## src/rtl/bit_serializer_pkg.sv

```systemverilog
// Shared FSM package for the serializer and sequence-detector blocks.
package bit_serializer_pkg;

   localparam int unsigned DEFAULT_WIDTH = 8;

   typedef enum logic {
      IDLE  = 1'b0,
      SHIFT = 1'b1
   } ser_state_e;

endpackage

```

## src/rtl/word_buf.sv

```systemverilog
// One-entry word buffer: write strobe fills it, read strobe empties it.
module word_buf
   import bit_serializer_pkg::*;
#(
   parameter int unsigned WIDTH = DEFAULT_WIDTH
) (
   input  logic             clk,
   input  logic             rst,
   input  logic             wr_i,
   input  logic             rd_i,
   input  logic [WIDTH-1:0] data_i,
   output logic [WIDTH-1:0] data_o,
   output logic             full_o
);

   logic [WIDTH-1:0] data_q;
   logic             full_q;
   logic             full_d;

   // Write wins; the parent never writes and reads in the same cycle.
   always_comb begin
      full_d = full_q;
      if (rd_i) full_d = 1'b0;
      if (wr_i) full_d = 1'b1;
   end

   always_ff @(posedge clk) begin
      if (rst) begin
         full_q <= 1'b0;
         data_q <= '0;
      end else begin
         full_q <= full_d;
         if (wr_i) data_q <= data_i;
      end
   end

   assign data_o = data_q;
   assign full_o = full_q;

endmodule

```

## src/rtl/bit_serializer.sv

```systemverilog
// Parallel-to-serial converter with a one-word skid buffer and shift stall.
module bit_serializer
   import bit_serializer_pkg::*;
#(
   parameter int unsigned WIDTH     = DEFAULT_WIDTH,
   parameter bit          MSB_FIRST = 1'b1
) (
   input  logic             clk,
   input  logic             rst,
   input  logic [WIDTH-1:0] din,
   input  logic             din_valid,
   output logic             din_ready,
   input  logic             en,
   output logic             x,
   output logic             x_valid,
   output logic             busy
);

   localparam int unsigned CNT_W = $clog2(WIDTH);

   ser_state_e       state_q, state_d;
   logic [CNT_W-1:0] cnt_q, cnt_d;
   logic [WIDTH-1:0] shift_q, shift_d;
   logic             x_q, x_d;
   logic             xv_q, xv_d;

   logic             buf_wr;
   logic             buf_rd;
   logic             buf_full;
   logic [WIDTH-1:0] buf_data;

   logic             load_bit;
   logic [WIDTH-1:0] load_rest;
   logic             next_bit;
   logic [WIDTH-1:0] next_rest;

   assign din_ready = ~buf_full & ~rst;
   assign buf_wr    = din_valid & din_ready;

   word_buf #(
      .WIDTH (WIDTH)
   ) u_word_buf (
      .clk    (clk),
      .rst    (rst),
      .wr_i   (buf_wr),
      .rd_i   (buf_rd),
      .data_i (din),
      .data_o (buf_data),
      .full_o (buf_full)
   );

   // First bit of a freshly loaded word, and the next bit out of the shifter.
   always_comb begin
      load_bit  = buf_data[0];
      load_rest = buf_data >> 1;
      next_bit  = shift_q[0];
      next_rest = shift_q >> 1;
      if (MSB_FIRST) begin
         load_bit  = buf_data[WIDTH-1];
         load_rest = buf_data << 1;
         next_bit  = shift_q[WIDTH-1];
         next_rest = shift_q << 1;
      end
   end

   always_comb begin
      state_d = state_q;
      cnt_d   = cnt_q;
      shift_d = shift_q;
      x_d     = x_q;
      xv_d    = xv_q;
      buf_rd  = 1'b0;
      case (state_q)
         IDLE: begin
            x_d  = 1'b0;
            xv_d = 1'b0;
            if (buf_full) begin
               buf_rd  = 1'b1;
               state_d = SHIFT;
               cnt_d   = CNT_W'(WIDTH - 1);
               shift_d = load_rest;
               x_d     = load_bit;
               xv_d    = 1'b1;
            end
         end
         SHIFT: begin
            if (en) begin
               if (cnt_q != '0) begin
                  cnt_d   = cnt_q - CNT_W'(1);
                  shift_d = next_rest;
                  x_d     = next_bit;
               end else if (buf_full) begin
                  // Chain the next word on the last-bit edge to avoid a bubble.
                  buf_rd  = 1'b1;
                  cnt_d   = CNT_W'(WIDTH - 1);
                  shift_d = load_rest;
                  x_d     = load_bit;
                  xv_d    = 1'b1;
               end else begin
                  state_d = IDLE;
                  cnt_d   = '0;
                  shift_d = '0;
                  x_d     = 1'b0;
                  xv_d    = 1'b0;
               end
            end
         end
         default: state_d = IDLE;
      endcase
   end

   always_ff @(posedge clk) begin
      if (rst) begin
         state_q <= IDLE;
         cnt_q   <= '0;
         shift_q <= '0;
         x_q     <= 1'b0;
         xv_q    <= 1'b0;
      end else begin
         state_q <= state_d;
         cnt_q   <= cnt_d;
         shift_q <= shift_d;
         x_q     <= x_d;
         xv_q    <= xv_d;
      end
   end

   assign x       = x_q;
   assign x_valid = xv_q;
   assign busy    = (state_q == SHIFT) | buf_full;

endmodule

```

## config.mk

```make
export PLATFORM = asap7
export DESIGN_NAME = bit_serializer
export DESIGN_NICKNAME = d
export VERILOG_FILES = /design/src/rtl/bit_serializer_pkg.sv /design/src/rtl/word_buf.sv /design/src/rtl/bit_serializer.sv
export SDC_FILE = /design/constraint.sdc
export NUM_CORES = 1
export LEC_CHECK = 0
export CAP_MARGIN = 20
export CORE_AREA = 1 1 6.4 9.3
export CORNER = BC
export CTS_CLUSTER_DIAMETER = 15
export CTS_CLUSTER_SIZE = 16
export DETAILED_ROUTE_END_ITERATION = 6
export DIE_AREA = 0 0 7.4 10.3
export DONT_BUFFER_PORTS = 1
export GPL_TIMING_DRIVEN = 1
export PLACE_DENSITY = 0.57
export SETUP_SLACK_MARGIN = 40.0
export SLEW_MARGIN = 20
export SYNTH_ARGS = -nofsm -noshare
export SYNTH_HDL_FRONTEND = slang
export SYNTH_SLANG_ARGS = --single-unit
```

## constraint.sdc

```tcl
# times in ps, capacitances in fF
create_clock -name clk -period 190 [get_ports clk]
set_input_delay 9.5 -clock clk [delete_from_list [all_inputs] [get_ports clk]]
set_output_delay 9.5 -clock clk [all_outputs]
set_load 1 [all_outputs]
```

; ---- Yosys cells after proc, flatten, opt, wreduce, memory -nomap -nowiden
; Cells that the tools add are included.
[totals]
latchBits = 0
output_inout_bits = 4
ff_bits = 23
n_memories = 0
input_bits = 12
ram_bits = 0
rom_bits = 0
[classes]
eq_ne = 3
reduce_logical = 4
magnitude_cmp = 0
n_shift = 0
n_addsub = 1
n_mux = 26
mul = 0
n_bitwise = 6
n_div = 0
[op_table]
columns = op, count
row1 = $mux 8, 4
row2 = $pmux 8 s2, 1
row3 = $mux 1, 12
row4 = $mux 3, 4
row5 = $pmux 1 s2, 4
row6 = $pmux 3 s2, 1
row7 = $ne 2x2->1 const B, 2
row8 = $reduce_and 2->1, 2
row9 = $not 1->1, 3
row10 = $reduce_bool 3->1, 1
row11 = $sub 3x1->3 const B, 1
row12 = $and 1x1->1, 2
row13 = $ne 2x1->1 const B, 1
row14 = $reduce_bool 2->1, 1
row15 = $or 1x1->1, 1

; ---- Longest topological paths before layout
; Gate-level depths: netlist of the first run.
[depth]
word_depth = 6
depth_mapped = 7

; ---- By module
; Synthesis of the first run repeated with hierarchy kept, for this count alone.
[unflattened]
hier_cells = 125
area_unflattened_um2 = 16.359
[by_module_without_submodules]
columns = module, instances, seq_area_each_um2, area_per_inst_um2, cells_per_inst
row1 = bit_serializer, 1, 3.791, 10.687, 79
row2 = word_buf, 1, 2.624, 5.672, 46

; ---- Worst setup path after synthesis of the first run
; Ideal clock, no wire load.
[synth_path]
path_type = flip-flop to flip-flop
startpoint = register state_q
endpoint = register cnt_q[1]
n_path_buf = 2
synth_period_minus_slack_ps = 158.1
arrival_time_ps = 143.0
path_slack_ps = 31.9
stages_incl_launch_ff = 8
path_cell_list = DFFHQNx1 BUFx6f INVx5 AND2x4 AO21x1 BUFx6f AND4x1 OA31x2
[synth_between]
elab_chain_len = 3
elab_cells_between_ends = 5
classes_between = eq/ne: 2 / mux: 1 / bitwise: 1 / reduce/logical: 1
[synth_rtl]
columns = item, line
row1 = "start, declared", bit_serializer.sv:21  ; ser_state_e state_q, state_d;
row2 = "start signal, assigned", bit_serializer.sv:120  ; state_q <= state_d;
row3 = $not 1->1, --
row4 = $ne 2x1->1 (no source line), --
row5 = $reduce_and 2->1 (no source line), --
row6 = "end signal, assigned", bit_serializer.sv:121  ; cnt_q <= cnt_d;
row7 = "end, declared", bit_serializer.sv:22  ; logic [CNT_W-1:0] cnt_q, cnt_d;
; Several ways; a longest one is shown, not always the timed one.
; A chain may end at the register's enable or synchronous reset.

; ---- Worst setup path in the final report of the first run
[layout_path]
startpoint = register state_q
endpoint = register shift_q[3]
[layout_between]
elab_chain_len = 3
elab_cells_between_ends = 5
classes_between = eq/ne: 2 / mux: 1 / bitwise: 1 / reduce/logical: 1
[layout_rtl]
columns = item, line
row1 = $not 1->1, --
row2 = $ne 2x1->1 (no source line), --
row3 = $reduce_and 2->1 (no source line), --
row4 = "end signal, assigned", bit_serializer.sv:122  ; shift_q <= shift_d;
row5 = "end, declared", bit_serializer.sv:23  ; logic [WIDTH-1:0] shift_q, shift_d;
; Several ways; a longest one is shown, not always the timed one.

==> results of run 1 <==
-- state kept, by name (all words and copies together), names as in the netlist --
signal and cells:
shift_q 7, x_valid 1, u_word_buf.full_o 1, state_q 1, u_word_buf.data_o 8, x 1
cnt_q 3
-- cell type report --
class | instances | area, um^2
clock buffers | 3 | 0.219
flip-flops and latches | 22 | 6.43
well taps | 60 | 1.75
repair buffers | 32 | 2.73
multi-input cells | 67 | 7.55
inverters | 7 | 0.365
fillers | 229 | 24.3
-- kinds of logic after synthesis --
kind of cell | after synthesis | share of synthesized area, %
compound gates | 31 | 27.3
buf+inv | 14 | 7.85
flops | 22 | 43.7
simple gates | 34 | 21.1
-- layout by cell type (no fill, tap or decap), drive strengths merged, types with 2 or more instances in the layout --
| master | instances |
|---|---|
| OA211 | 12 |
| OR2 | 2 |
| OR3 | 6 |
| NOR2 | 6 |
| OA21 | 6 |
| BUF | 35 |
| INV | 7 |
| AOI211 | 3 |
| DFFHQN | 22 |
| AND2 | 4 |
| AOI21 | 2 |
| AND4 | 2 |
| OA222 | 3 |
| NAND2 | 14 |
| AO21 | 2 |
-- power breakdown --
part | switching [mW] | total (mW) | leakage (nW) | internal [mW]
clock | 0.0520 | 0.0737 | 0.130 | 0.0217
sequential | 0.00927 | 0.201 | 3.61 | 0.191
combinational | 0.0423 | 0.0961 | 8.02 | 0.0538
-- final timing paths --
path / cells after the start / to / slack, ps
worst max-delay path: 5 / shift_q[3] / 41
worst min-delay path: 1 / shift_q[6] / -33
worst max register to register: 5 / shift_q[3] / 41
worst min register to register: 1 / shift_q[3] / 41
-- what timing repair did --
item                       in CTS  in global routing
gates cloned                    1                  1
gates resized for setup         7                  5
hold endpoints to repair       20                 10
setup endpoints to repair      10                  9
pin swaps                       8                  7
setup buffers                   6                  2
-- per-layer routing --
| layer | up-vias | part of all wire (%) | wire [um] |
|---|---|---|---|
| M1 | 421 | - | - |
| M2 | 561 | 34 | 96 |
| M3 | 43 | 54 | 155 |
| M4 | 16 | 5.3 | 15 |
| M5 | 0 | 6.0 | 17 |
| M6 | 0 | 0 | 0 |
| M7 | - | 0 | 0 |
==> impl_metrics.json, run 1 <==
{
  "path_max_fanout": 6,
  "finalCritPeriodShare_pct": 78.6,
  "place_hpwl_um": 190,
  "criticalPathCategory": "reg2reg",
  "fin_setup_tns_ps": 0,
  "synthFlopType": "DFFHQNx1",
  "syn-num-nets": 113,
  "dpl_cell_area_um2": 16.1,
  "outcome": "finished, violations left",
  "synth.most_common_cell": "DFFHQNx1",
  "dr.pass1.iters": 2,
  "setup_viol_count_final": 0,
  "fin_cells": 191,
  "cp_slowest_stage_delay_ps": 54,
  "dp.cells": 159,
  "gr-usage-all-layers_pct": 4.80,
  "cp_slowest_cell": "DFFHQNx2",
  "cp-start-kind": "register",
  "die_w_um": 7.40,
  "drv_cap": 0,
  "hold_ws_ps": -33.5,
  "peakVddDrop_v": 0.00611,
  "place_ws_ps": 12.9,
  "ios": 16,
  "violations": "negative hold slack",
  "fmax_ghz": 6.70,
  "worstMarginPinSlew_ps": 53.2,
  "yosys-top-cells-count": "DFFHQNx1, NAND2x1, OA211x2",
  "clk_latency_ps": 35,
  "grt_max_degree": 18,
  "fp.dieH_um": 10.3,
  "cp_data_arrival_time_ps": 175,
  "fin_util_pct": 44.0,
  "core_um2": 43.3,
  "rsz0062_at_grt": "true",
  "crit_path_end_kind": "register",
  "drive_above_1_share_pct": 55.0,
  "fin_skew_ps": 2.82,
  "grt_overflow": 0,
  "final-hold-violation-count": 9,
  "synth_top_area_cell": "DFFHQNx1",
  "setup.worst_path.start": "state_q",
  "first_iter_violations": 14,
  "start_util_pct": 33.9,
  "cts.path.max_buffers": 2,
  "place_congestion": 0.484,
  "cts_made_buffers": 3,
  "synthDistinctLibCells": 26,
  "required_ps": 216,
  "grtUsagem4_pct": 1.32,
  "cts_hold_buf": 19,
  "nets": 145,
  "path_cells": "BUFx6f -> BUFx6f -> OR3x1 -> OA211x2 -> AOI211x1",
  "ys_ff_latch": 22,
  "rows": 30,
  "cts-root-buf": "BUFx2",
  "h-tree-depth": 1,
  "grt_pass1_wl_um": 462,
  "wire_per_inst_um": 1.49,
  "hold_path_class": "in2reg",
  "maxSlewViolCount": 0,
  "drc_errors": 0,
  "synth_top_area_share_pct": 43.7,
  "synthTopCellsByArea": "DFFHQNx1, OA211x2, NAND2x1",
  "die_area_um2": 76.2,
  "cpMostUsedCell": "BUFx6f",
  "grt_pass1_vias": 1070,
  "synthCells": 101,
  "grt_use_m2_pct": 9.08,
  "p_total_uw": 370,
  "path_delay_family": "flip-flops",
  "synth.cell_area_um2": 14.7,
  "top_usage_layer": "M3",
  "postSynthAreaPerCell_um2": 0.145,
  "fin_crit_ps": 149,
  "setup_ws_ps": 40.7,
  "antenna_left": 0,
  "cts_num_sinks": 22,
  "cts_tree": "built",
  "vias": 1041,
  "n_antenna_cell": 0,
  "use_m3_pct": 10.3,
  "ys_warn_count": 1,
  "cellLeakagePower_nw": 11.8,
  "slew_headroom_pct": 83.4,
  "p_per_area_nw_per_um2": 19500,
  "min_from": "rst",
  "post-route-cell-area_um2": 19.0,
  "critPathBufInv": 2,
  "syn_to_final_growth_pct": 29.8,
  "io_buffers": 0,
  "reg2reg_from": "state_q",
  "routed_via_density": 5.45,
  "clk_pin_slew_ps": 27,
  "wirelength_um": 285,
  "synth-seq-area-share_pct": 43.7,
  "async_reset_ff_share_pct": 0
}
No activity file was read; power rests on OpenSTA's default activity.
==> run 2: changes to the inputs <==
--- a/config.mk
+++ b/config.mk
@@ -5,13 +5,14 @@
 export SDC_FILE = /design/constraint.sdc
 export NUM_CORES = 1
 export LEC_CHECK = 0
+export ABC_AREA = 1
 export CAP_MARGIN = 20
-export CORE_AREA = 1 1 6.4 9.3
+export CORE_AREA = 1 1 6.8 9.8
 export CORNER = BC
 export CTS_CLUSTER_DIAMETER = 15
 export CTS_CLUSTER_SIZE = 16
 export DETAILED_ROUTE_END_ITERATION = 6
-export DIE_AREA = 0 0 7.4 10.3
+export DIE_AREA = 0 0 7.8 10.8
 export DONT_BUFFER_PORTS = 1
 export GPL_TIMING_DRIVEN = 1
 export PLACE_DENSITY = 0.57
==> constraint.sdc (replaced) <==
# times in ps, capacitances in fF
create_clock -name clk -period 155 [get_ports clk]
set_input_delay 7.75 -clock clk [delete_from_list [all_inputs] [get_ports clk]]
set_output_delay 7.75 -clock clk [all_outputs]
set_load 1 [all_outputs]
==> impl_metrics.json, run 2 <==
{
  "outcome": "finished, violations left",
  "violations": "negative hold slack",
  "ys_ff_latch": 22,
  "grt_overflow": 0,
  "cp_data_arrival_time_ps": 177,
  "slew_headroom_pct": 88.3,
  "min_delay_path_depth": 1,
  "dr.pass1.iters": 2,
  "grt_max_degree": 19,
  "grt_use_m2_pct": 7.57,
  "die_w_um": 7.80,
  "vias": 1211,
  "ios": 16,
  "synthDistinctLibCells": 23,
  "place_hpwl_um": 217,
  "route.m4.wl_um": 15,
  "clk_latency_ps": 36,
  "clk_pin_slew_ps": 28,
  "nets": 193,
  "cts_hold_buf": 32,
  "start_util_pct": 33.4,
  "path_max_fanout": 4,
  "routed_via_density": 4.96,
  "mostFrequentLayoutCells": "BUFx2, DFFHQNx1, BUFx3",
  "p_per_area_nw_per_um2": 20800,
  "postSynthAreaPerCell_um2": 0.130,
  "place_ws_ps": 4.05,
  "criticalPathCategory": "reg2reg",
  "worstMarginPinSlew_ps": 37.4,
  "core_um2": 49.5,
  "dp.cells": 194,
  "drv_cap": 0,
  "setup_viol_count_final": 0,
  "rrSetupSlack_ps": 9,
  "antenna_left": 0,
  "syn_to_final_growth_pct": 38.5,
  "maxSlewViolCount": 0,
  "setup_ws_ps": 9.07,
  "fin_util_pct": 46.2,
  "top_usage_layer": "M3",
  "rsz0062_at_grt": "true",
  "fp.dieH_um": 10.8,
  "reg2reg_from": "state_q",
  "cts_made_buffers": 3,
  "synth-seq-area-share_pct": 38.9,
  "wirelength_um": 326,
  "place_congestion": 0.490,
  "h-tree-depth": 1,
  "dpl_cell_area_um2": 18.7,
  "synth_top_area_share_pct": 38.9,
  "final-hold-violation-count": 13,
  "synth.cell_area_um2": 16.5,
  "wl_m2_um": 94,
  "peakVddDrop_v": 0.00711,
  "grt_pass1_wl_um": 545,
  "rows": 32,
  "cts-root-buf": "BUFx2",
  "cellLeakagePower_nw": 14.9,
  "drc_errors": 0,
  "p_total_uw": 474,
  "use_m3_pct": 13.5,
  "fin_setup_tns_ps": 0,
  "synthTopCellsByArea": "DFFHQNx1, AOI21x1, NOR2x1",
  "synthCells": 127,
  "synth.most_common_cell": "DFFHQNx1",
  "post-route-cell-area_um2": 22.9,
  "synthFlopType": "DFFHQNx1",
  "setup.worst_path.start": "state_q",
  "die_area_um2": 84.2,
  "final_common_cell": "BUFx2",
  "cts.path.max_buffers": 2,
  "fin_crit_ps": 146,
  "fin_skew_ps": 3.43,
  "r2r_end": "x_valid",
  "min_from": "rst",
  "yosys-top-cells-count": "DFFHQNx1, INVx1, AOI21x1",
  "cts_tree": "built",
  "grtUsagem4_pct": 1.46,
  "grt_pass1_vias": 1334,
  "r2r_cells": 5,
  "fmax_ghz": 6.85,
  "cp-start-kind": "register",
  "cts_num_sinks": 22,
  "hold_path_class": "in2reg",
  "dr_wl_m3_um": 198,
  "crit_path_end_kind": "register",
  "hold_ws_ps": -36.7,
  "largest_reg_flops": 8,
  "synth_top_area_cell": "DFFHQNx1",
  "fin_cells": 244,
  "n_antenna_cell": 0,
  "io_buffers": 0,
  "ys_warn_count": 1,
  "gr-usage-all-layers_pct": 5.21,
  "required_ps": 186,
  "finalCritPeriodShare_pct": 94.1,
  "hold_end": "x",
  "wire_per_inst_um": 1.34,
  "drive_above_1_share_pct": 47.8,
  "first_iter_violations": 10,
  "async_reset_ff_share_pct": 0,
  "syn-num-nets": 139
}
run 2: cell count changes after synthesis, sizes merged, moves of 5 or more:
cell and delta:
OAI21 +5, AOI21 +12, OR3 -6, NOR2 +10, INV +13, OA211 -12, AND3 +7, AO21 +13
run 2: how the worst max path moves through the flow:
stage                 endpoint  slack, ps  cells after the start
detailed placement  shift_q[1]          4                      4
floorplan              x_valid         14                      4
global placement    shift_q[1]          5                      4
CTS                 shift_q[4]         10                      5
global route        shift_q[4]          5                      5
finish                 x_valid          9                      5
run 2: what timing repair did:
| action | CTS | global route |
|---|---|---|
| endpoints found under the hold margin | 22 | 13 |
| resized for setup | 7 | 0 |
| pin swaps | 18 | 9 |
| endpoints found under the setup margin | 24 | 24 |
| setup buffers | 10 | 2 |
| cloned | 2 | 0 |
run 2: where the power goes:
part	switching, mW	total [mW]	internal, mW
clock	0.0707	0.101	0.0302
sequential	0.0107	0.245	0.234
combinational	0.0669	0.128	0.0615
run 2: cell type report:
cell class                 count  area, um^2
fill                         248        26.6
multi-input combinational     84        9.19
sequential                    22        6.46
timing repair buffer          50        4.02
tap                           64        1.87
inverter                      20        1.04
clock buffer                   3       0.219
clock inverter                 1      0.0729
run 2: logic make-up (layout without fill, tap and decap cells):
family | Yosys count | in the layout | synth area share [%]
simple gates | 43 | 45 | 27.8
compound gates | 39 | 39 | 25.4
buf+inv | 23 | 74 | 7.95
flops | 22 | 22 | 38.9
run 2: metal layers:
layer  part of all wire (%)  vias up
M6                        0        0
M5                      5.2        0
M1                        -      516
M4                      4.6       21
M7                        0        -
M3                       61       38
M2                       29      636
run 2: critical path: stages, from the launching register on:
cell and delay [ps]:
DFFHQNx2 58, NOR2x2 20, AOI21x1 17, BUFx6f 18, AOI21x1 11, AND2x4 14
==> run 3: changes to the inputs <==
--- a/config.mk
+++ b/config.mk
@@ -7,6 +7,8 @@
 export LEC_CHECK = 0
 export ABC_AREA = 1
 export CAP_MARGIN = 20
+export CELL_PAD_IN_SITES_DETAIL_PLACEMENT = 2
+export CELL_PAD_IN_SITES_GLOBAL_PLACEMENT = 2
 export CORE_AREA = 1 1 6.8 9.8
 export CORNER = BC
 export CTS_CLUSTER_DIAMETER = 15
@@ -15,7 +17,8 @@
 export DIE_AREA = 0 0 7.8 10.8
 export DONT_BUFFER_PORTS = 1
 export GPL_TIMING_DRIVEN = 1
-export PLACE_DENSITY = 0.57
+export MAX_ROUTING_LAYER = M5
+export PLACE_DENSITY = 0.75
 export SETUP_SLACK_MARGIN = 40.0
 export SLEW_MARGIN = 20
 export SYNTH_ARGS = -nofsm -noshare
==> impl_metrics.json, run 3 (synthesis results as in run 2) <==
{
  "outcome": "finished, violations left",
  "violations": "negative hold slack",
  "cts_hold_buf": 32,
  "routed_via_density": 5.25,
  "mostFrequentLayoutCells": "BUFx2, DFFHQNx1, INVx1, AOI21x1, NOR2x1",
  "slew_headroom_pct": 87.5,
  "io_buffers": 0,
  "place_hpwl_um": 253,
  "grt_max_degree": 19,
  "grt_pass1_vias": 1371,
  "place_congestion": 0.559,
  "pwr-share-comb_pct": 25.7,
  "drc_errors": 0,
  "path_cells": "NOR2x2 -> INVx3 -> NAND2x2 -> NOR2x1 -> AOI21x1 -> OAI21x1",
  "cts_tree": "built",
  "rows": 32,
  "path_delay_family": "flip-flops",
  "drv_cap": 0,
  "die_w_um": 7.80,
  "fp.dieH_um": 10.8,
  "p_total_uw": 482,
  "setup.worst_path.start": "state_q",
  "nets": 187,
  "clkPwrFrac_pct": 23.1,
  "required_ps": 181,
  "rsz0062_at_grt": "true",
  "cts_made_buffers": 3,
  "n_antenna_cell": 0,
  "antenna_left": 0,
  "cts_num_sinks": 22,
  "cellLeakagePower_nw": 14.0,
  "gr-usage-all-layers_pct": 8.98,
  "die_area_um2": 84.2,
  "fin_skew_ps": 3.15,
  "dr_wl_m3_um": 258,
  "fin_crit_ps": 149,
  "crit_path_end_kind": "register",
  "cts.path.max_buffers": 2,
  "peakVddDrop_v": 0.00818,
  "finalCritPeriodShare_pct": 95.8,
  "fill_cells": 332,
  "largest_reg_flops": 8,
  "worstMarginPinSlew_ps": 40.1,
  "final-hold-violation-count": 13,
  "dr.pass1.iters": 2,
  "core_um2": 49.5,
  "hold_ws_ps": -33.7,
  "grt_overflow": 0,
  "clk_pin_slew_ps": 30,
  "p_sw_uw": 149,
  "wl_m2_um": 142,
  "h-tree-depth": 1,
  "cell_internal_pwr_uw": 333,
  "dpl_cell_area_um2": 18.5,
  "path_max_fanout": 5,
  "vias": 1249,
  "cp_data_arrival_time_ps": 175,
  "fin_util_pct": 45.0,
  "cp_slowest_cell": "DFFHQNx2",
  "drive_above_1_share_pct": 46.0,
  "post-route-cell-area_um2": 22.3,
  "swShare_pct": 30.9,
  "maxSlewViolCount": 0,
  "wire_per_inst_um": 1.81,
  "cp-start-kind": "register",
  "ios": 16,
  "min_from": "rst",
  "pwr-share-seq_pct": 51.3,
  "start_util_pct": 33.4,
  "cts-root-buf": "BUFx2",
  "first_iter_violations": 16,
  "criticalPathCategory": "reg2reg",
  "syn_to_final_growth_pct": 35.0,
  "clk_latency_ps": 36,
  "setup_viol_count_final": 0,
  "p_per_area_nw_per_um2": 21600,
  "cp_slowest_stage_delay_ps": 58,
  "fmax_ghz": 6.73,
  "critPathBufInv": 1,
  "wirelength_um": 430,
  "hold_path_class": "in2reg",
  "grt_pass1_wl_um": 697,
  "final_common_cell": "BUFx2",
  "route.m4.wl_um": 20,
  "reg2reg_from": "state_q"
}
[run 3: cell count changes in the layout (fill, tap and decap cells not counted), sizes merged]
cell  delta
INV      -1
BUF      -5
[run 3: final timing paths]
check	end	slack, ps	depth (start not counted)
worst min register to register	shift_q[2]	47	2
worst max register to register	shift_q[5]	6	6
worst min-delay path	x	-34	1
worst max-delay path	shift_q[5]	6	6
[run 3: cell type report]
cell class                 count  area [um^2]  area share [%]
tap                           64         1.87            8.38
multi-input combinational     84         9.13            41.0
sequential                    22         6.47            29.1
inverter                      20         1.04            4.65
clock buffer                   4        0.335            1.51
timing repair buffer          44         3.44            15.4
[run 3: what timing repair did]
action                                  CTS  global route
hold endpoints to repair                 22            13
setup buffers                             6             1
pin swaps                                17            13
gates resized for setup                   6             2
endpoints found under the setup margin   24            24
gates cloned                              2             0
[run 3: power by group through the flow]
stage          clock (mW)  sequential (mW)  combinational (mW)
2_1_floorplan           0            0.253              0.0849
3_3_place_gp            0            0.254              0.0902
3_5_place_dp            0            0.255              0.0918
4_1_cts             0.110            0.246               0.119
5_1_grt             0.118            0.248               0.128
6_report            0.111            0.247               0.124
[run 3: stage by stage]
step                      hold WS [ps]  std cells  setup slack [ps]  setup TNS (ps)
final                            -33.7        238              6.47               0
after global routing             -34.4        238              2.23               0
after CTS                        -36.4        237              10.5               0
after detailed placement          4.83        193             -1.01           -2.69
after global placement            4.31        193              1.01               0
after floorplan                   13.5        127              13.7               0
[run 3: layer usage]
metal	up-vias	track usage, %	part of all wire, %
M1	504	-	-
M2	704	11.7	33
M3	32	17.4	60
M4	9	2.07	4.7
M5	0	1.63	1.9
M6	0	-	0
M7	-	-	0
